Note: the PDK is modified. The flow below ran on IHP SG13G2 with a modified .lib file, in which the cells' delays, pin capacitances and power were randomly rescaled. The results are therefore not those of the original IHP SG13G2. The other PDK files (.lef, .gds, wire RC) are unchanged.

## config.mk

```make
export PLATFORM = ihp-sg13g2
export DESIGN_NAME = prewish_db_scheduler_flat
export DESIGN_NICKNAME = d
export VERILOG_FILES = /design/src/rtl/prewish_db_scheduler_if.sv /design/src/rtl/prewish_db_scheduler.sv /design/src/flat_wrapper.sv
export SDC_FILE = /design/constraint.sdc
export NUM_CORES = 1
export LEC_CHECK = 0
export BUFFER_PORTS_ARGS = -buffer_cell sg13g2_buf_2
export CAP_MARGIN = 20
export CORE_MARGIN = 20
export CORE_UTILIZATION = 59
export CTS_BUF_LIST = sg13g2_buf_8
export CTS_CLUSTER_SIZE = 8
export DETAILED_ROUTE_END_ITERATION = 8
export LIB_FILES = /design/modified/sg13g2_stdcell_typ_1p20V_25C.lib
export PLACE_DENSITY = 0.83
export SLEW_MARGIN = 20
export SYNTH_ARGS = -nofsm -noshare
export SYNTH_HDL_FRONTEND = slang
export SYNTH_SLANG_ARGS = --single-unit
```

## constraint.sdc

```tcl
create_clock -name clk -period 2.5 [get_ports clk]
set_input_delay 0.5 -clock clk [delete_from_list [all_inputs] [get_ports clk]]
set_output_delay 0.5 -clock clk [all_outputs]
set_load 0.01 [all_outputs]
```

## src/rtl/prewish_db_scheduler_if.sv

```systemverilog
// Bundle between the debounce scheduler and its debouncer bank / event consumer.
// Poll port: one-hot o_poll_stb request, channel answers on i_resp_stb with i_resp_dat.
// Event port: o_evt_stb is valid, i_evt_ack is ready; transfer when both are 1 in a cycle,
// and o_evt_ch/o_evt_dat hold steady while o_evt_stb=1 without ack.
interface prewish_db_scheduler_if #(
   parameter int N_CH = 4
);
   logic                i_enable;
   logic                o_dbtick;
   logic [N_CH-1:0]     o_poll_stb;
   logic [7:0]          o_poll_dat;
   logic [N_CH-1:0]     i_resp_stb;
   logic [8*N_CH-1:0]   i_resp_dat;
   logic                o_evt_stb;
   logic [2:0]          o_evt_ch;
   logic [7:0]          o_evt_dat;
   logic                i_evt_ack;
   logic                o_timeout_err;
   logic                o_overrun;
   logic [2:0]          o_dbg_state;

   modport master (
      input  i_enable, i_resp_stb, i_resp_dat, i_evt_ack,
      output o_dbtick, o_poll_stb, o_poll_dat, o_evt_stb, o_evt_ch, o_evt_dat,
             o_timeout_err, o_overrun, o_dbg_state
   );

   modport slave (
      output i_enable, i_resp_stb, i_resp_dat, i_evt_ack,
      input  o_dbtick, o_poll_stb, o_poll_dat, o_evt_stb, o_evt_ch, o_evt_dat,
             o_timeout_err, o_overrun, o_dbg_state
   );
endinterface

```

## src/rtl/prewish_db_scheduler.sv

```systemverilog
// Common debounce tick generator plus round-robin poller for a bank of debouncers;
// forwards only changed channel status bytes to a single event consumer.
module prewish_db_scheduler #(
   parameter int          N_CH      = 4,
   parameter int          TICK_BITS = 7,
   parameter int          TIMEOUT   = 15,
   parameter logic [7:0]  POLL_CMD  = 8'h01
) (
   input logic                    clk,
   input logic                    reset,
   prewish_db_scheduler_if.master bus
);
   localparam logic [2:0] S_IDLE    = 3'd0;
   localparam logic [2:0] S_STROBE  = 3'd1;
   localparam logic [2:0] S_WAIT    = 3'd2;
   localparam logic [2:0] S_COMPARE = 3'd3;
   localparam logic [2:0] S_NEXT    = 3'd4;

   // o_dbtick is registered, so it is raised from the count one below all-ones.
   localparam logic [TICK_BITS-1:0] TICK_PRE  = TICK_BITS'((2 ** TICK_BITS) - 2);
   localparam logic [7:0]           TIMEOUT_V = 8'(TIMEOUT);
   localparam logic [2:0]           LAST_CH   = 3'(N_CH - 1);

   logic [TICK_BITS-1:0] tick_cnt;
   logic                 dbtick_q;
   logic [2:0]           state;
   logic [2:0]           ch;
   logic [7:0]           wait_cnt;
   logic [7:0]           cap;
   logic [7:0]           last_q [N_CH];
   logic [N_CH-1:0]      poll_stb_q;
   logic [7:0]           poll_dat_q;
   logic                 evt_stb_q;
   logic [2:0]           evt_ch_q;
   logic [7:0]           evt_dat_q;
   logic                 timeout_err_q;
   logic                 overrun_q;

   logic                 resp_hit;
   logic [7:0]           resp_byte;
   logic [7:0]           last_sel;
   logic [N_CH-1:0]      stb_first;
   logic [N_CH-1:0]      stb_next;
   logic [2:0]           ch_inc;
   logic                 evt_free;

   assign ch_inc   = ch + 3'd1;
   assign evt_free = !evt_stb_q || bus.i_evt_ack;

   // Channel-indexed views built by loop so the 3-bit index never over-selects.
   always_comb begin
      resp_hit  = 1'b0;
      resp_byte = 8'h00;
      last_sel  = 8'h00;
      stb_first = '0;
      stb_next  = '0;
      stb_first[0] = 1'b1;
      for (int k = 0; k < N_CH; k++) begin
         if (ch == 3'(k)) begin
            resp_hit  = bus.i_resp_stb[k];
            resp_byte = bus.i_resp_dat[8*k +: 8];
            last_sel  = last_q[k];
         end
         if (ch_inc == 3'(k)) stb_next[k] = 1'b1;
      end
   end

   always_ff @(posedge clk) begin
      if (reset) begin
         tick_cnt      <= '0;
         dbtick_q      <= 1'b0;
         state         <= S_IDLE;
         ch            <= 3'd0;
         wait_cnt      <= 8'd0;
         cap           <= 8'h00;
         poll_stb_q    <= '0;
         poll_dat_q    <= 8'h00;
         evt_stb_q     <= 1'b0;
         evt_ch_q      <= 3'd0;
         evt_dat_q     <= 8'h00;
         timeout_err_q <= 1'b0;
         overrun_q     <= 1'b0;
         for (int k = 0; k < N_CH; k++) last_q[k] <= 8'h00;
      end else begin
         tick_cnt   <= tick_cnt + 1'b1;
         dbtick_q   <= (tick_cnt == TICK_PRE);
         poll_stb_q <= '0;
         poll_dat_q <= 8'h00;
         if (evt_stb_q && bus.i_evt_ack) evt_stb_q <= 1'b0;
         // A tick during a round is dropped, never queued.
         if (dbtick_q && state != S_IDLE) overrun_q <= 1'b1;

         case (state)
            S_IDLE: begin
               ch <= 3'd0;
               if (dbtick_q && bus.i_enable) begin
                  state      <= S_STROBE;
                  poll_stb_q <= stb_first;
                  poll_dat_q <= POLL_CMD;
               end
            end
            S_STROBE: begin
               wait_cnt <= 8'd0;
               state    <= S_WAIT;
            end
            S_WAIT: begin
               if (resp_hit) begin
                  cap   <= resp_byte;
                  state <= S_COMPARE;
               end else if (wait_cnt == TIMEOUT_V) begin
                  timeout_err_q <= 1'b1;
                  state         <= S_NEXT;
               end else begin
                  wait_cnt <= wait_cnt + 8'd1;
               end
            end
            S_COMPARE: begin
               if (cap == last_sel) begin
                  state <= S_NEXT;
               end else if (evt_free) begin
                  evt_stb_q <= 1'b1;
                  evt_ch_q  <= ch;
                  evt_dat_q <= cap;
                  for (int k = 0; k < N_CH; k++)
                     if (ch == 3'(k)) last_q[k] <= cap;
                  state <= S_NEXT;
               end
            end
            S_NEXT: begin
               if (ch == LAST_CH) begin
                  ch    <= 3'd0;
                  state <= S_IDLE;
               end else begin
                  ch         <= ch_inc;
                  poll_stb_q <= stb_next;
                  poll_dat_q <= POLL_CMD;
                  state      <= S_STROBE;
               end
            end
            default: state <= S_IDLE;
         endcase
      end
   end

   assign bus.o_dbtick      = dbtick_q;
   assign bus.o_poll_stb    = poll_stb_q;
   assign bus.o_poll_dat    = poll_dat_q;
   assign bus.o_evt_stb     = evt_stb_q;
   assign bus.o_evt_ch      = evt_ch_q;
   assign bus.o_evt_dat     = evt_dat_q;
   assign bus.o_timeout_err = timeout_err_q;
   assign bus.o_overrun     = overrun_q;
   assign bus.o_dbg_state   = state;
endmodule

```

## src/flat_wrapper.sv

```systemverilog
// flat-port wrapper written by rule: the top's interface ports become plain ports
module prewish_db_scheduler_flat 
#(
   parameter int          N_CH      = 4,
   parameter int          TICK_BITS = 7,
   parameter int          TIMEOUT   = 15,
   parameter logic [7:0]  POLL_CMD  = 8'h01
)
  (clk, reset, bus_i_enable, bus_i_resp_stb, bus_i_resp_dat, bus_i_evt_ack, bus_o_dbtick, bus_o_poll_stb, bus_o_poll_dat, bus_o_evt_stb, bus_o_evt_ch, bus_o_evt_dat, bus_o_timeout_err, bus_o_overrun, bus_o_dbg_state);
  prewish_db_scheduler_if #(.N_CH(N_CH)) bus_i ();
  input logic clk;
  input logic reset;
  input wire logic [$bits(bus_i.i_enable)-1:0] bus_i_enable;
  input wire logic [$bits(bus_i.i_resp_stb)-1:0] bus_i_resp_stb;
  input wire logic [$bits(bus_i.i_resp_dat)-1:0] bus_i_resp_dat;
  input wire logic [$bits(bus_i.i_evt_ack)-1:0] bus_i_evt_ack;
  output wire logic [$bits(bus_i.o_dbtick)-1:0] bus_o_dbtick;
  output wire logic [$bits(bus_i.o_poll_stb)-1:0] bus_o_poll_stb;
  output wire logic [$bits(bus_i.o_poll_dat)-1:0] bus_o_poll_dat;
  output wire logic [$bits(bus_i.o_evt_stb)-1:0] bus_o_evt_stb;
  output wire logic [$bits(bus_i.o_evt_ch)-1:0] bus_o_evt_ch;
  output wire logic [$bits(bus_i.o_evt_dat)-1:0] bus_o_evt_dat;
  output wire logic [$bits(bus_i.o_timeout_err)-1:0] bus_o_timeout_err;
  output wire logic [$bits(bus_i.o_overrun)-1:0] bus_o_overrun;
  output wire logic [$bits(bus_i.o_dbg_state)-1:0] bus_o_dbg_state;
  assign bus_i.i_enable = bus_i_enable;
  assign bus_i.i_resp_stb = bus_i_resp_stb;
  assign bus_i.i_resp_dat = bus_i_resp_dat;
  assign bus_i.i_evt_ack = bus_i_evt_ack;
  assign bus_o_dbtick = bus_i.o_dbtick;
  assign bus_o_poll_stb = bus_i.o_poll_stb;
  assign bus_o_poll_dat = bus_i.o_poll_dat;
  assign bus_o_evt_stb = bus_i.o_evt_stb;
  assign bus_o_evt_ch = bus_i.o_evt_ch;
  assign bus_o_evt_dat = bus_i.o_evt_dat;
  assign bus_o_timeout_err = bus_i.o_timeout_err;
  assign bus_o_overrun = bus_i.o_overrun;
  assign bus_o_dbg_state = bus_i.o_dbg_state;
  prewish_db_scheduler #(.N_CH(N_CH), .TICK_BITS(TICK_BITS), .TIMEOUT(TIMEOUT), .POLL_CMD(POLL_CMD)) u_core (.clk(clk), .reset(reset), .bus(bus_i));
endmodule
```

## ihp-sg13g2_excerpts/config.mk

```make
# Excerpt of ihp-sg13g2/config.mk
# A value set with ?= is a default, which the design's own settings replace.
export DONT_USE_CELLS += \
sg13g2_lgcp_1 \
sg13g2_sighold \
sg13g2_slgcp_1 \
sg13g2_dfrbp_2
export IO_PLACER_V ?= Metal2
export IO_PLACER_H ?= Metal3
export MIN_ROUTING_LAYER    ?= Metal2
export MAX_ROUTING_LAYER    ?= Metal5
```

## ihp-sg13g2_excerpts/tech.lef

```lef
# Excerpt of ihp-sg13g2/lef/sg13g2_tech.lef
LAYER Metal2
  TYPE ROUTING ;
  DIRECTION VERTICAL ;
  PITCH 0.48 ;
  WIDTH 0.20 ;
END Metal2
LAYER Metal3
  TYPE ROUTING ;
  DIRECTION HORIZONTAL ;
  PITCH 0.42 ;
  WIDTH 0.20 ;
END Metal3
LAYER Metal4
  TYPE ROUTING ;
  DIRECTION VERTICAL ;
  PITCH 0.48 ;
  WIDTH 0.20 ;
END Metal4
LAYER Metal5
  TYPE ROUTING ;
  DIRECTION HORIZONTAL ;
  PITCH 0.42 ;
  WIDTH 0.20 ;
END Metal5
# Excerpt of ihp-sg13g2/lef/sg13g2_stdcell.lef
SITE CoreSite
  CLASS CORE ;
  SIZE 0.48 BY 3.78 ;
END CoreSite
```

## ihp-sg13g2_excerpts/setRC.tcl

```tcl
# Excerpt of ihp-sg13g2/setRC.tcl
# kohm/um and pF/um, for estimates until the routed wires are extracted.
set_layer_rc -layer Metal2 -resistance 2.53519E-03 -capacitance 1.69121E-04
set_layer_rc -layer Metal3 -resistance 1.54329E-03 -capacitance 1.82832E-04
set_layer_rc -layer Metal4 -resistance 6.31424E-04 -capacitance 1.66454E-04
set_layer_rc -layer Metal5 -resistance 6.84051E-04 -capacitance 8.57431E-05
set_wire_rc -signal -resistance 2.07259E-03 -capacitance 1.73072E-04
set_wire_rc -clock -resistance 2.48603E-03 -capacitance 1.44812E-04
```

## ihp-sg13g2_excerpts/modified/cells.lib

```liberty
/* Modified .lib (not the original IHP SG13G2 values) */
/* An excerpt, not the whole library; the values are the modified ones that the flow read. Cells:
   for some kinds of gate, the type with the most total area after synthesis. It also covers part of
   the worst setup path after layout. Delay tables are given for some arcs of that path, cut to the
   rows and columns near its slews and loads. Of an arc's conditions, only those that set its delay
   on the path are kept. The other tables are samples, cut to their first index points. Everything
   else is left out. */
/* /design/modified/sg13g2_stdcell_typ_1p20V_25C.lib (modified) */
library (sg13g2_stdcell_typ_1p20V_25C) {
  delay_model : table_lookup;
  capacitive_load_unit (1,pf);
  leakage_power_unit : "1pW";
  time_unit : "1ns";
  voltage_unit : "1V";
  nom_voltage : 1.2;
  power_lut_template (POWER_7x7ds1) {
    variable_1 : input_transition_time;
    variable_2 : total_output_net_capacitance;
  }
  lu_table_template (TIMING_DELAY_7x7ds1) {
    variable_1 : input_net_transition;
    variable_2 : total_output_net_capacitance;
  }
  power_lut_template (passive_POWER_7x1ds1) {
    variable_1 : input_transition_time;
  }
  cell (sg13g2_a21oi_1) {
    area : 9.072;
    cell_leakage_power : 80.1339;
    pin (Y) {
      direction : "output";
      function : "!((A1*A2)+B1)";
      max_capacitance : 0.3;
    }
    pin (A1) {
      direction : "input";
      capacitance : 0.00289336;
      rise_capacitance : 0.00286648;
      fall_capacitance : 0.00292024;
    }
    pin (A2) {
      direction : "input";
      capacitance : 0.00292751;
      rise_capacitance : 0.00297199;
      fall_capacitance : 0.00288303;
    }
    pin (B1) {
      direction : "input";
      capacitance : 0.00276316;
      rise_capacitance : 0.00283085;
      fall_capacitance : 0.00269548;
    }
  }
  cell (sg13g2_a22oi_1) {
    area : 10.8486;
    pin (Y) {
      direction : "output";
      function : "!((A1*A2)+(B1*B2))";
      max_capacitance : 0.3;
      timing () {
        related_pin : "B1";
        timing_sense : negative_unate;
        timing_type : combinational;
        when : "(A1 * !A2)";
        cell_rise (TIMING_DELAY_7x7ds1) {
          index_1 ("0.0966, 0.174");
          index_2 ("0.0234, 0.039");
          values ( \
            "0.304056, 0.426204", \
            "0.350506, 0.473639" \
          );
        }
      }
    }
    pin (A1) {
      direction : "input";
      capacitance : 0.00297947;
      rise_capacitance : 0.00295735;
      fall_capacitance : 0.00300158;
    }
    pin (A2) {
      direction : "input";
      capacitance : 0.00297186;
      rise_capacitance : 0.00302118;
      fall_capacitance : 0.00292256;
    }
    pin (B1) {
      direction : "input";
      capacitance : 0.00291636;
      rise_capacitance : 0.00304805;
      fall_capacitance : 0.00278467;
    }
    pin (B2) {
      direction : "input";
      capacitance : 0.00289477;
      rise_capacitance : 0.00295564;
      fall_capacitance : 0.00283392;
    }
  }
  cell (sg13g2_and2_1) {
    area : 9.072;
    cell_leakage_power : 68.805;
    pin (X) {
      direction : "output";
      function : "(A*B)";
      max_capacitance : 0.3;
      timing () {
        related_pin : "A";
        timing_sense : positive_unate;
        timing_type : combinational;
        cell_rise (TIMING_DELAY_7x7ds1) {
          index_1 ("0.0186, 0.0966, 0.174");
          index_2 ("0.001, 0.0234");
          values ( \
            "0.0908276, 0.185062", \
            "0.134927, 0.230496", \
            "0.163867, 0.260567" \
          );
        }
      }
    }
    pin (A) {
      direction : "input";
      capacitance : 0.00322905;
      rise_capacitance : 0.00323135;
      fall_capacitance : 0.00322674;
    }
    pin (B) {
      direction : "input";
      capacitance : 0.00322087;
      rise_capacitance : 0.00328866;
      fall_capacitance : 0.00315308;
    }
  }
  cell (sg13g2_buf_8) {
    area : 23.5872;
    cell_leakage_power : 346.345;
    pin (X) {
      direction : "output";
      function : "A";
      max_capacitance : 2.4;
      timing () {
        related_pin : "A";
        timing_sense : positive_unate;
        timing_type : combinational;
        cell_fall (TIMING_DELAY_7x7ds1) {
          index_1 ("0.0186, 0.0966");
          index_2 ("0.001, 0.1872, 0.312");
          values ( \
            "0.100235, 0.204449, 0.26124", \
            "0.159315, 0.265452, 0.322339" \
          );
        }
      }
    }
    pin (A) {
      direction : "input";
      capacitance : 0.00848012;
      rise_capacitance : 0.00862176;
      fall_capacitance : 0.00833849;
    }
  }
  cell (sg13g2_dfrbpq_1) {
    area : 48.9888;
    cell_leakage_power : 209.312;
    pin (Q) {
      direction : "output";
      function : "IQ";
      max_capacitance : 0.3;
    }
    pin (CLK) {
      direction : "input";
      capacitance : 0.00384986;
      rise_capacitance : 0.0041274;
      fall_capacitance : 0.00352605;
      internal_power () {
        rise_power (passive_POWER_7x1ds1) {
          index_1 ("0.0186, 0.0966");
          values ( \
            "0.0180063, 0.0173766" \
          );
        }
      }
    }
    pin (D) {
      direction : "input";
      capacitance : 0.00197327;
      rise_capacitance : 0.00195925;
      fall_capacitance : 0.00198731;
    }
    pin (RESET_B) {
      direction : "input";
      capacitance : 0.00707046;
      rise_capacitance : 0.00708426;
      fall_capacitance : 0.00705895;
    }
    ff (IQ,IQN) {
      clear : "RESET_B'";
      clocked_on : "CLK";
      next_state : "D";
    }
  }
  cell (sg13g2_dfrbpq_2) {
    area : 50.8032;
    pin (Q) {
      direction : "output";
      function : "IQ";
      max_capacitance : 0.6;
      timing () {
        related_pin : "CLK";
        timing_sense : non_unate;
        timing_type : rising_edge;
        cell_fall (TIMING_DELAY_7x7ds1) {
          index_1 ("0.0186, 0.0966, 0.174");
          index_2 ("0.001, 0.0468");
          values ( \
            "0.230178, 0.316253", \
            "0.282035, 0.36801", \
            "0.316969, 0.402938" \
          );
        }
      }
    }
    pin (CLK) {
      direction : "input";
      capacitance : 0.00386289;
      rise_capacitance : 0.00414091;
      fall_capacitance : 0.00353854;
    }
    pin (D) {
      direction : "input";
      capacitance : 0.00197836;
      rise_capacitance : 0.00196453;
      fall_capacitance : 0.0019922;
    }
    pin (RESET_B) {
      direction : "input";
      capacitance : 0.0071317;
      rise_capacitance : 0.0071461;
      fall_capacitance : 0.00711971;
    }
    ff (IQ,IQN) {
      clear : "RESET_B'";
      clocked_on : "CLK";
      next_state : "D";
    }
  }
  cell (sg13g2_inv_1) {
    area : 5.4432;
    cell_leakage_power : 42.8422;
    pin (Y) {
      direction : "output";
      function : "!(A)";
      max_capacitance : 0.3;
      timing () {
        related_pin : "A";
        timing_sense : negative_unate;
        timing_type : combinational;
        cell_rise (TIMING_DELAY_7x7ds1) {
          index_1 ("0.0186, 0.0966");
          index_2 ("0.001, 0.0234, 0.039");
          values ( \
            "0.0329035, 0.135835, 0.205019", \
            "0.0637334, 0.203806, 0.275747" \
          );
        }
      }
    }
    pin (A) {
      direction : "input";
      capacitance : 0.00278143;
      rise_capacitance : 0.00283162;
      fall_capacitance : 0.00273124;
    }
  }
  cell (sg13g2_mux2_1) {
    area : 18.144;
    cell_leakage_power : 145.34;
    pin (X) {
      direction : "output";
      function : "(!S*A0)+(S*A1)";
      max_capacitance : 0.3;
      timing () {
        related_pin : "S";
        timing_sense : negative_unate;
        timing_type : combinational;
        when : "(A0 * !A1)";
        cell_fall (TIMING_DELAY_7x7ds1) {
          index_1 ("0.174, 0.3294, 0.6408");
          index_2 ("0.001, 0.0234");
          values ( \
            "0.249313, 0.334307", \
            "0.288679, 0.373794", \
            "0.346258, 0.431404" \
          );
        }
      }
      internal_power () {
        related_pin : "S";
        rise_power (POWER_7x7ds1) {
          index_1 ("0.0186, 0.0966, 0.174");
          index_2 ("0.001, 0.0234, 0.039");
          values ( \
            "0.00862293, 0.0089845, 0.00901063", \
            "0.00853616, 0.00887939, 0.00893487", \
            "0.00850652, 0.00878249, 0.00884101" \
          );
        }
      }
    }
    pin (A0) {
      direction : "input";
      capacitance : 0.00369813;
      rise_capacitance : 0.0037546;
      fall_capacitance : 0.00364165;
    }
    pin (A1) {
      direction : "input";
      capacitance : 0.00383653;
      rise_capacitance : 0.00389278;
      fall_capacitance : 0.00378029;
    }
    pin (S) {
      direction : "input";
      capacitance : 0.00671691;
      rise_capacitance : 0.00677846;
      fall_capacitance : 0.00665536;
    }
  }
  cell (sg13g2_nand3b_1) {
    area : 12.7008;
    cell_leakage_power : 63.2263;
    pin (Y) {
      direction : "output";
      function : "!(!A_N*B*C)";
      max_capacitance : 0.3;
      timing () {
        related_pin : "A_N";
        timing_sense : positive_unate;
        timing_type : combinational;
        cell_rise (TIMING_DELAY_7x7ds1) {
          index_1 ("0.0186, 0.0966, 0.174");
          index_2 ("0.001, 0.0234, 0.039");
          values ( \
            "0.0653404, 0.142205, 0.19377", \
            "0.105133, 0.182751, 0.234489", \
            "0.130404, 0.208547, 0.260355" \
          );
        }
      }
    }
    pin (A_N) {
      direction : "input";
      capacitance : 0.00317826;
      rise_capacitance : 0.0032211;
      fall_capacitance : 0.0031354;
    }
    pin (B) {
      direction : "input";
      capacitance : 0.00425152;
      rise_capacitance : 0.00440267;
      fall_capacitance : 0.00410035;
    }
    pin (C) {
      direction : "input";
      capacitance : 0.00427547;
      rise_capacitance : 0.00444894;
      fall_capacitance : 0.004102;
    }
  }
  cell (sg13g2_nor2b_1) {
    area : 9.072;
    cell_leakage_power : 79.4574;
    pin (Y) {
      direction : "output";
      function : "!(A+!B_N)";
      max_capacitance : 0.3;
      internal_power () {
        related_pin : "B_N";
        rise_power (POWER_7x7ds1) {
          index_1 ("0.0186, 0.0966, 0.174");
          index_2 ("0.001, 0.0234");
          values ( \
            "0.00467145, 0.00485052", \
            "0.00456478, 0.004794", \
            "0.00452907, 0.00473961" \
          );
        }
      }
    }
    pin (A) {
      direction : "input";
      capacitance : 0.00388823;
      rise_capacitance : 0.00398652;
      fall_capacitance : 0.00378994;
    }
    pin (B_N) {
      direction : "input";
      capacitance : 0.00301369;
      rise_capacitance : 0.00305385;
      fall_capacitance : 0.00297353;
    }
  }
  cell (sg13g2_nor2b_2) {
    area : 12.7008;
    pin (Y) {
      direction : "output";
      function : "!(A+!B_N)";
      max_capacitance : 0.6;
      timing () {
        related_pin : "B_N";
        timing_sense : positive_unate;
        timing_type : combinational;
        cell_rise (TIMING_DELAY_7x7ds1) {
          index_1 ("0.0966, 0.174");
          index_2 ("0.001, 0.0468");
          values ( \
            "0.204022, 0.441222", \
            "0.248203, 0.486791" \
          );
        }
      }
    }
    pin (A) {
      direction : "input";
      capacitance : 0.00754329;
      rise_capacitance : 0.00775121;
      fall_capacitance : 0.00733539;
    }
    pin (B_N) {
      direction : "input";
      capacitance : 0.00356503;
      rise_capacitance : 0.00362428;
      fall_capacitance : 0.00350577;
    }
  }
  cell (sg13g2_o21ai_1) {
    area : 9.072;
    cell_leakage_power : 69.652;
    pin (Y) {
      direction : "output";
      function : "!((A1+A2)*B1)";
      max_capacitance : 0.3;
      timing () {
        related_pin : "A1";
        timing_sense : negative_unate;
        timing_type : combinational;
        cell_rise (TIMING_DELAY_7x7ds1) {
          index_1 ("0.0186, 0.0966, 0.174");
          index_2 ("0.001, 0.0234, 0.039");
          values ( \
            "0.0882308, 0.295188, 0.436899", \
            "0.12586, 0.337962, 0.480047", \
            "0.150327, 0.37457, 0.517175" \
          );
        }
      }
    }
    pin (A1) {
      direction : "input";
      capacitance : 0.00330412;
      rise_capacitance : 0.0033949;
      fall_capacitance : 0.00321334;
    }
    pin (A2) {
      direction : "input";
      capacitance : 0.00327379;
      rise_capacitance : 0.00345699;
      fall_capacitance : 0.00309059;
    }
    pin (B1) {
      direction : "input";
      capacitance : 0.00314544;
      rise_capacitance : 0.00323363;
      fall_capacitance : 0.00305725;
    }
  }
  cell (sg13g2_or3_1) {
    area : 12.7008;
    cell_leakage_power : 45.1115;
    pin (X) {
      direction : "output";
      function : "(A+B+C)";
      max_capacitance : 0.3;
      timing () {
        related_pin : "A";
        timing_sense : positive_unate;
        timing_type : combinational;
        cell_rise (TIMING_DELAY_7x7ds1) {
          index_1 ("0.0186, 0.0966, 0.174");
          index_2 ("0.001, 0.0234, 0.039");
          values ( \
            "0.118138, 0.241921, 0.32191", \
            "0.192959, 0.317463, 0.397379", \
            "0.243827, 0.37033, 0.450176" \
          );
        }
      }
    }
    pin (A) {
      direction : "input";
      capacitance : 0.00280177;
      rise_capacitance : 0.00281319;
      fall_capacitance : 0.00279035;
    }
    pin (B) {
      direction : "input";
      capacitance : 0.00272984;
      rise_capacitance : 0.00276953;
      fall_capacitance : 0.00269015;
    }
    pin (C) {
      direction : "input";
      capacitance : 0.00259533;
      rise_capacitance : 0.00269934;
      fall_capacitance : 0.00249132;
    }
  }
  cell (sg13g2_tiehi) {
    area : 7.2576;
    cell_leakage_power : 31.3557;
    pin (L_HI) {
      direction : "output";
      function : "1";
    }
  }
  cell (sg13g2_xnor2_1) {
    area : 14.5152;
    cell_leakage_power : 87.6452;
    pin (Y) {
      direction : "output";
      function : "!(A^B)";
      max_capacitance : 0.3;
      timing () {
        related_pin : "A";
        timing_sense : non_unate;
        timing_type : combinational;
        cell_rise (TIMING_DELAY_7x7ds1) {
          index_1 ("0.0186, 0.0966");
          index_2 ("0.001, 0.0234, 0.039");
          values ( \
            "0.0718029, 0.246068, 0.364778", \
            "0.108158, 0.28853, 0.40772" \
          );
        }
      }
    }
    pin (A) {
      direction : "input";
      capacitance : 0.00584666;
      rise_capacitance : 0.00588118;
      fall_capacitance : 0.00581214;
    }
    pin (B) {
      direction : "input";
      capacitance : 0.00529184;
      rise_capacitance : 0.00531399;
      fall_capacitance : 0.00526969;
    }
  }
}
```

Results with the modified .lib:
# ---- After elaboration in Yosys (flattened, before gate mapping)
# Memory sizes are Yosys's and may differ from the RTL's.
# Index checks and enable logic that the tools add are counted.
dict set report totals {
  register_bits 56
  mem_bits_rw 32
  input_bits 40
  wordCells 125
  n_memories 1
}
dict set report op_classes {
  n_addsub 3
  eq_ne 18
  mux 68
  bitwise_logic 6
  n_reduce_logical 16
}
# name words width read_ports rd_clocked_by_memory_dff write_ports line
set memory_table {}
lappend memory_table {u_core.last_q 4 8 4 0 4 prewish_db_scheduler.sv:30} ;# logic [7:0] last_q [N_CH];
# cell count
set op_table {}
lappend op_table {{8-bit two-way mux} 14}
lappend op_table {{1-bit two-way mux} 42}
lappend op_table {{8-bit case mux with 2 select lines} 2}
lappend op_table {{3-bit by 2-bit equality test with 1-bit output, second input constant} 6}
lappend op_table {{3-bit two-way mux} 6}
lappend op_table {{3-bit case mux with 5 select lines} 1}
lappend op_table {{3-bit AND reduction} 4}
lappend op_table {{3-bit by 1-bit equality test with 1-bit output, second input constant} 3}
lappend op_table {{3-bit zero test} 3}
lappend op_table {{8-bit by 1-bit adder with 8-bit output, second input constant} 1}
lappend op_table {{8-bit by 4-bit equality test with 1-bit output, second input constant} 1}
lappend op_table {{8-bit equality test} 1}
lappend op_table {{4-bit case mux with 2 select lines} 1}
lappend op_table {{7-bit by 1-bit adder with 7-bit output, second input constant} 1}
lappend op_table {{7-bit equality test, second input constant} 1}
lappend op_table {{3-bit by 1-bit != test with 1-bit output, second input constant} 2}
lappend op_table {{3-bit case mux with 2 select lines} 1}
lappend op_table {{4-bit two-way mux} 1}
lappend op_table {{2-bit != test, second input constant} 2}
lappend op_table {{1-bit bitwise OR} 4}
lappend op_table {{2-bit nonzero test} 2}
lappend op_table {{3-bit by 1-bit adder with 3-bit output, second input constant} 1}
lappend op_table {{3-bit equality test, second input constant} 1}
lappend op_table {{1-bit logical AND} 3}
lappend op_table {{other kinds (6)} 7}

# ---- Depth between registers and ports, before layout
dict set report logic_depth {
  depth_word 11
  depth_mapped 10
  ltp_nobuf 6
}

# ---- Worst setup path before layout
# Ideal clock, no wire load.
dict set report synth_path {
  path_type {register -> register}
  from {reg u_core.ch[1]}
  to {mem u_core.last_q[0][1]}
  setup_ns 0.176
  arrival_ns 1.988
  path_slack_ns 0.336
  path_stages_with_launch 10
  path_buffers 3
  period_less_slack_ns 2.164
  path_cell_list {dfrbpq_1 -> buf_16 -> mux4_1 -> nor4_2 -> a22oi_1 -> a22oi_1 -> buf_8 -> a21o_2 -> buf_8 -> mux2_1}
}
# item line
set synth_rtl {}
lappend synth_rtl {{start, declared} prewish_db_scheduler.sv:27} ;# logic [2:0] ch;
lappend synth_rtl {{start signal, assigned} prewish_db_scheduler.sv:134} ;# ch <= ch_inc;
lappend synth_rtl {{end, declared} prewish_db_scheduler.sv:30}

# ---- Use of the excerpt's cells after synthesis
# cell_type count area_um2
set synth_cells_by_type {}
lappend synth_cells_by_type {dfrbpq_1 81 3968.1}
lappend synth_cells_by_type {mux2_1 43 780.2}
lappend synth_cells_by_type {nor2b_1 55 499.0}
lappend synth_cells_by_type {a21oi_1 30 272.2}
lappend synth_cells_by_type {buf_8 9 212.3}
lappend synth_cells_by_type {a22oi_1 14 151.9}
lappend synth_cells_by_type {o21ai_1 13 117.9}
lappend synth_cells_by_type {nand3b_1 8 101.6}
lappend synth_cells_by_type {xnor2_1 7 101.6}
lappend synth_cells_by_type {and2_1 9 81.6}
lappend synth_cells_by_type {inv_1 15 81.6}
lappend synth_cells_by_type {or3_1 2 25.4}
lappend synth_cells_by_type {tiehi 1 7.3}
lappend synth_cells_by_type {{other types (24)} 156 1970.4}
lappend synth_cells_by_type {{all cells} 443 8371.1}

# ---- Cell delays on the worst setup path of the routed design
# Loads are pin plus wire capacitance. Wire resistance can move a delay away from a plain table lookup.
dict set report layout_launch {
  path_type {register -> register}
  launch_clk_at_ns 0.3905
}
# cell_type arc edges wire_delay_in_ns input_slew_ns fanout load_cap_pF cell_delay_ns
set layout_path_arcs {}
lappend layout_path_arcs {dfrbpq_2 {CLK to Q} {rise to fall} 0.0000 0.0595 3 0.0193 0.2915}
lappend layout_path_arcs {buf_8 {A to X} {fall to fall} 0.0004 0.0583 6 0.0513 0.1581}
lappend layout_path_arcs {mux4_1 {S0 to X} {fall to rise} 0.0011 0.0549 3 0.0197 0.3359}
lappend layout_path_arcs {nor2b_2 {B_N to Y} {rise to rise} 0.0004 0.1281 1 0.0087 0.2618}
lappend layout_path_arcs {a22oi_1 {A1 to Y} {rise to fall} 0.0001 0.1219 1 0.0049 0.1379}
lappend layout_path_arcs {a22oi_1 {B1 to Y} {fall to rise} 0.0001 0.0993 6 0.0271 0.3347}
lappend layout_path_arcs {a21o_2 {A1 to X} {rise to rise} 0.0004 0.3455 8 0.0879 0.4516}
lappend layout_path_arcs {mux2_1 {S to X} {rise to fall} 0.0012 0.2539 1 0.0080 0.2960}
dict set report layout_capture {
  arrival_ns 2.6619
  required_time_ns 2.7230
  path_slack_ns 0.0612
}

Results with the modified .lib:
==> implementation parameters <==
Parameter                              Value

Detailed routing
  Detailed-route wire length ... 16000 um
  First drt pass iteration count ... 4
  Number of DRC violations after detailed routing ... 0
  Routed vias ... 3629
  Average vias per placed instance ... 5.81
  Number of nets still failing antenna checks after routing ... 0
  Initial DRC Count ... 172
  Wire length per cell after detailed routing ... 25.6 um

Power
  Combinational share of power ... 2.0%
  Lkg Pwr ... 149 nW
  Clock Power Share ... 25.4%
  Net Sw Power ... 0.466 mW
  Switching Fraction ... 11.9%
  Register share of total power ... 72.5%
  Maximum vdd ir drop ... 7620 uV
  Internal power component ... 3.46 mW
  Total power per unit cell area ... 399 nW/um^2

Critical path
  CP Capture Type ... register
  Type of element launching the critical path ... register
  Largest incremental delay on the critical path ... 0.45 ns
  Critical path class ... register to register
  Slowest library cell on the worst path ... sg13g2_a21o_2
  Arrival @ worst endpoint ... 2.66 ns
  Bufs and invs on worst path ... 1
  Critical Path, Cell by Cell ... buf_8 > mux4_1 > nor2b_2 > a22oi_1 > a22oi_1 > a21o_2 > mux2_1
  Data required time of the critical path ... 2.72 ns
  Kind of cell adding the most delay to the critical path ... compound AO/OA/AOI/OAI gates
  Crit-path most repeated cell ... sg13g2_a22oi_1
  Maximum fanout count along the critical path ... 8

Cells and area
  Most used cells in the layout excluding fill and tap cells ... 81 x sg13g2_tiehi, 79 x sg13g2_dfrbpq_1, 68 x sg13g2_buf_2, 54 x sg13g2_nor2b_1, 43 x sg13g2_mux2_1
  Antenna diode count ... 0
  Net count, final ... 652
  Most common cell after layout, fill and taps aside ... sg13g2_tiehi
  Post-route cell area ... 9830 sq um
  Area growth from synthesis to layout ... 17.4%
  Utilization after layout ... 73.1%
  Layout cell share with drive strength beyond 1 ... 16.8%

Min path
  Tightest Hold Check Type ... register to register

Floorplanning
  Die Y-Extent ... 159 um
  Number of well taps ... 0
  Initial Utilization ... 62.3%
  Full die area ... 25300 sq um
  Placeable core region ... 13400 sq um
  Number of placed I/O pins ... 70
  Number of rows created at floorplan ... 30
  Width of the die ... 159 um

Clock network
  Skew-Pair Late Insertion Delay ... 0.39 ns
  Clock root buffer ... sg13g2_buf_8
  Number of buffers created by CTS ... 17
  Number of H-tree levels ... 4
  Clock transition time at the flip-flop clock pins of the worst setup and hold paths ... 0.06 ns
  TritonCTS clock tree ... done
  Worst-case clock buffer depth ... 2
  Cts hold-fix bufs ... 0
  Total number of clock tree sinks ... 81

GRT
  Number of global-route vias before repair ... 3748
  Maximum number of pins on one net before global-route repair ... 17
  Initial antenna violation count ... 0
  Global-route congestion overflow total ... 0
  Combined global-route utilization of all metal layers ... 8.60%
  Global-route wire length before repair ... 25000 um

Run status
  Violations in the final reports ... max-fanout violations
  Result of the run ... finished, violations left

Timing
  Tightest slew margin relative to the limit ... 79.8%
  Count of endpoints failing hold in the final timing report ... 0
  Max-fanout violation count ... 1
  Final number of setup-violating endpoints ... 0
  Min Clock Period, post-route ... 2.44 ns
  RSZ-0062 raised after global routing ... true
  Crit share post-route ... 97.6%
  Tightest Pin Transition ... 0.507 ns
  Max Freq ... 0.410 GHz
  Max-slew violation count ... 0
  Skew final ... 0.00758 ns

Place
  Weighted congestion reported at the end of routability-driven placement ... 0.545
  Detail Placement HPWL ... 12400 um
  Port Buffer Count ... 62
  Placed cell areas ... 9300 sq um

Synthesis
  Synth warnings ... 1
  Post-Synthesis Cells ... 443
  Most instantiated flip-flop cell in the synthesis netlist ... sg13g2_dfrbpq_1
  Sequential area share after synthesis ... 47.4%
  Mapped Area ... 8370 sq um
  Mean area per synthesized cell ... 18.9 sq um
  Unique masters post-synth ... 37
  Flop and latch count out of synthesis ... 81

Job
  Maximum capacitance violations ... 0
cell type report:
cell class / count / area [sq um]
clock buffers: 17 / 401
clock inverters: 15 / 81.6
fillers: 600 / 3610
inverters: 16 / 92.5
multi-input cells: 300 / 3630
flip-flops and latches: 81 / 3970
tie cells: 88 / 639
repair buffers: 108 / 1010
power by group through the flow:
| stage | Clock (mW) | Sequential (mW) | Combinational, mW |
|---|---|---|---|
| floorplan | 0 | 2.89 | 0.0468 |
| global placement | 0 | 2.90 | 0.0742 |
| global route | 1.06 | 2.84 | 0.0887 |
| finish | 0.997 | 2.85 | 0.0803 |
| detailed placement | 0 | 2.90 | 0.0764 |
| CTS | 1.01 | 2.84 | 0.0767 |
registers in the layout, summed over array words and instances, names as in the netlist, 3 cells and up:
name and count:
u_core.bus.o_evt_ch 3, u_core.bus.o_dbg_state 3, u_core.tick_cnt 7, u_core.ch 3, u_core.last_q 32, u_core.cap 8, u_core.wait_cnt 8, u_core.bus.o_evt_dat 8
u_core.bus.o_poll_stb 4
synth_stat cells (2+ instances only):
cell type,n,share of area [%]
sg13g2_dfrbpq_1,81,47
sg13g2_nor2b_1,55,6.0
sg13g2_mux2_1,43,9.3
sg13g2_nor2_1,36,3.1
sg13g2_a21oi_1,30,3.3
sg13g2_buf_1,18,1.6
sg13g2_inv_1,15,0.98
sg13g2_a22oi_1,14,1.8
sg13g2_mux4_1,13,5.9
sg13g2_nor3_1,13,1.4
sg13g2_o21ai_1,13,1.4
sg13g2_nand2_1,12,1.0
sg13g2_and2_1,9,0.98
sg13g2_buf_8,9,2.5
sg13g2_nand3_1,9,0.98
sg13g2_buf_2,8,0.87
sg13g2_nand3b_1,8,1.2
sg13g2_nand4_1,7,0.91
sg13g2_xnor2_1,7,1.2
sg13g2_a21o_1,5,0.76
sg13g2_buf_4,5,0.87
sg13g2_a21o_2,4,0.69
sg13g2_and3_1,4,0.61
sg13g2_buf_16,4,2.2
sg13g2_nand2b_1,3,0.33
sg13g2_nor4_1,3,0.39
sg13g2_xor2_1,3,0.52
sg13g2_or2_1,2,0.22
sg13g2_or3_1,2,0.30
final timing paths:
check	from	to	slack [ns]	cells after the start
worst max-delay path	u_core.ch[0]$_SDFFE_PP0P_	u_core.last_q[1][6]$_SDFFCE_PN0P_	0.06	7
worst min-delay path	u_core.tick_cnt[6]$_SDFF_PP0_	u_core.bus.o_dbtick$_SDFF_PP0_	0.46	2
worst max register to register	u_core.ch[0]$_SDFFE_PP0P_	u_core.last_q[1][6]$_SDFFCE_PN0P_	0.06	7
worst min register to register	u_core.tick_cnt[6]$_SDFF_PP0_	u_core.bus.o_dbtick$_SDFF_PP0_	0.46	2
worst min-delay path: cells and delay by family (launching register included):
kind	cells	cell delay, ns
simple gates	2	0.13
flops	1	0.28
per-layer routing:
layer,vias up,GRT usage (%),wire [um]
Metal1,1862,-,-
Metal4,2,0.747,1070
Metal3,155,11.8,6160
Metal2,1610,23.3,8740
Metal5,-,0,4
through the flow:
stage	setup WS, ns	cells	power, mW	hold WS (ns)	setup TNS, ns
2_1_floorplan	0.336	529	2.94	0.409	0
5_1_grt	-0.0675	625	3.99	0.460	-0.796
3_5_place_dp	0.0280	589	2.97	0.424	0
3_3_place_gp	0.146	589	2.97	0.418	0
6_report	0.0612	625	3.92	0.455	0
4_1_cts	0.00119	621	3.93	0.448	0
kinds of logic after synthesis:
family,synth area share (%)
xor gates and xnor gates,1.73
buffers and inverters,9.10
other,0.173
DFF,47.4
and+or+nand+nor,18.0
muxes,15.5
AOI/OAI and AO/OA,8.10
timing repair:
item	in CTS	in global routing
gates resized for setup	0	7
setup buffers	0	5
setup endpoints to repair	0	51
Note: power is estimated with default switching activity, not from simulation.
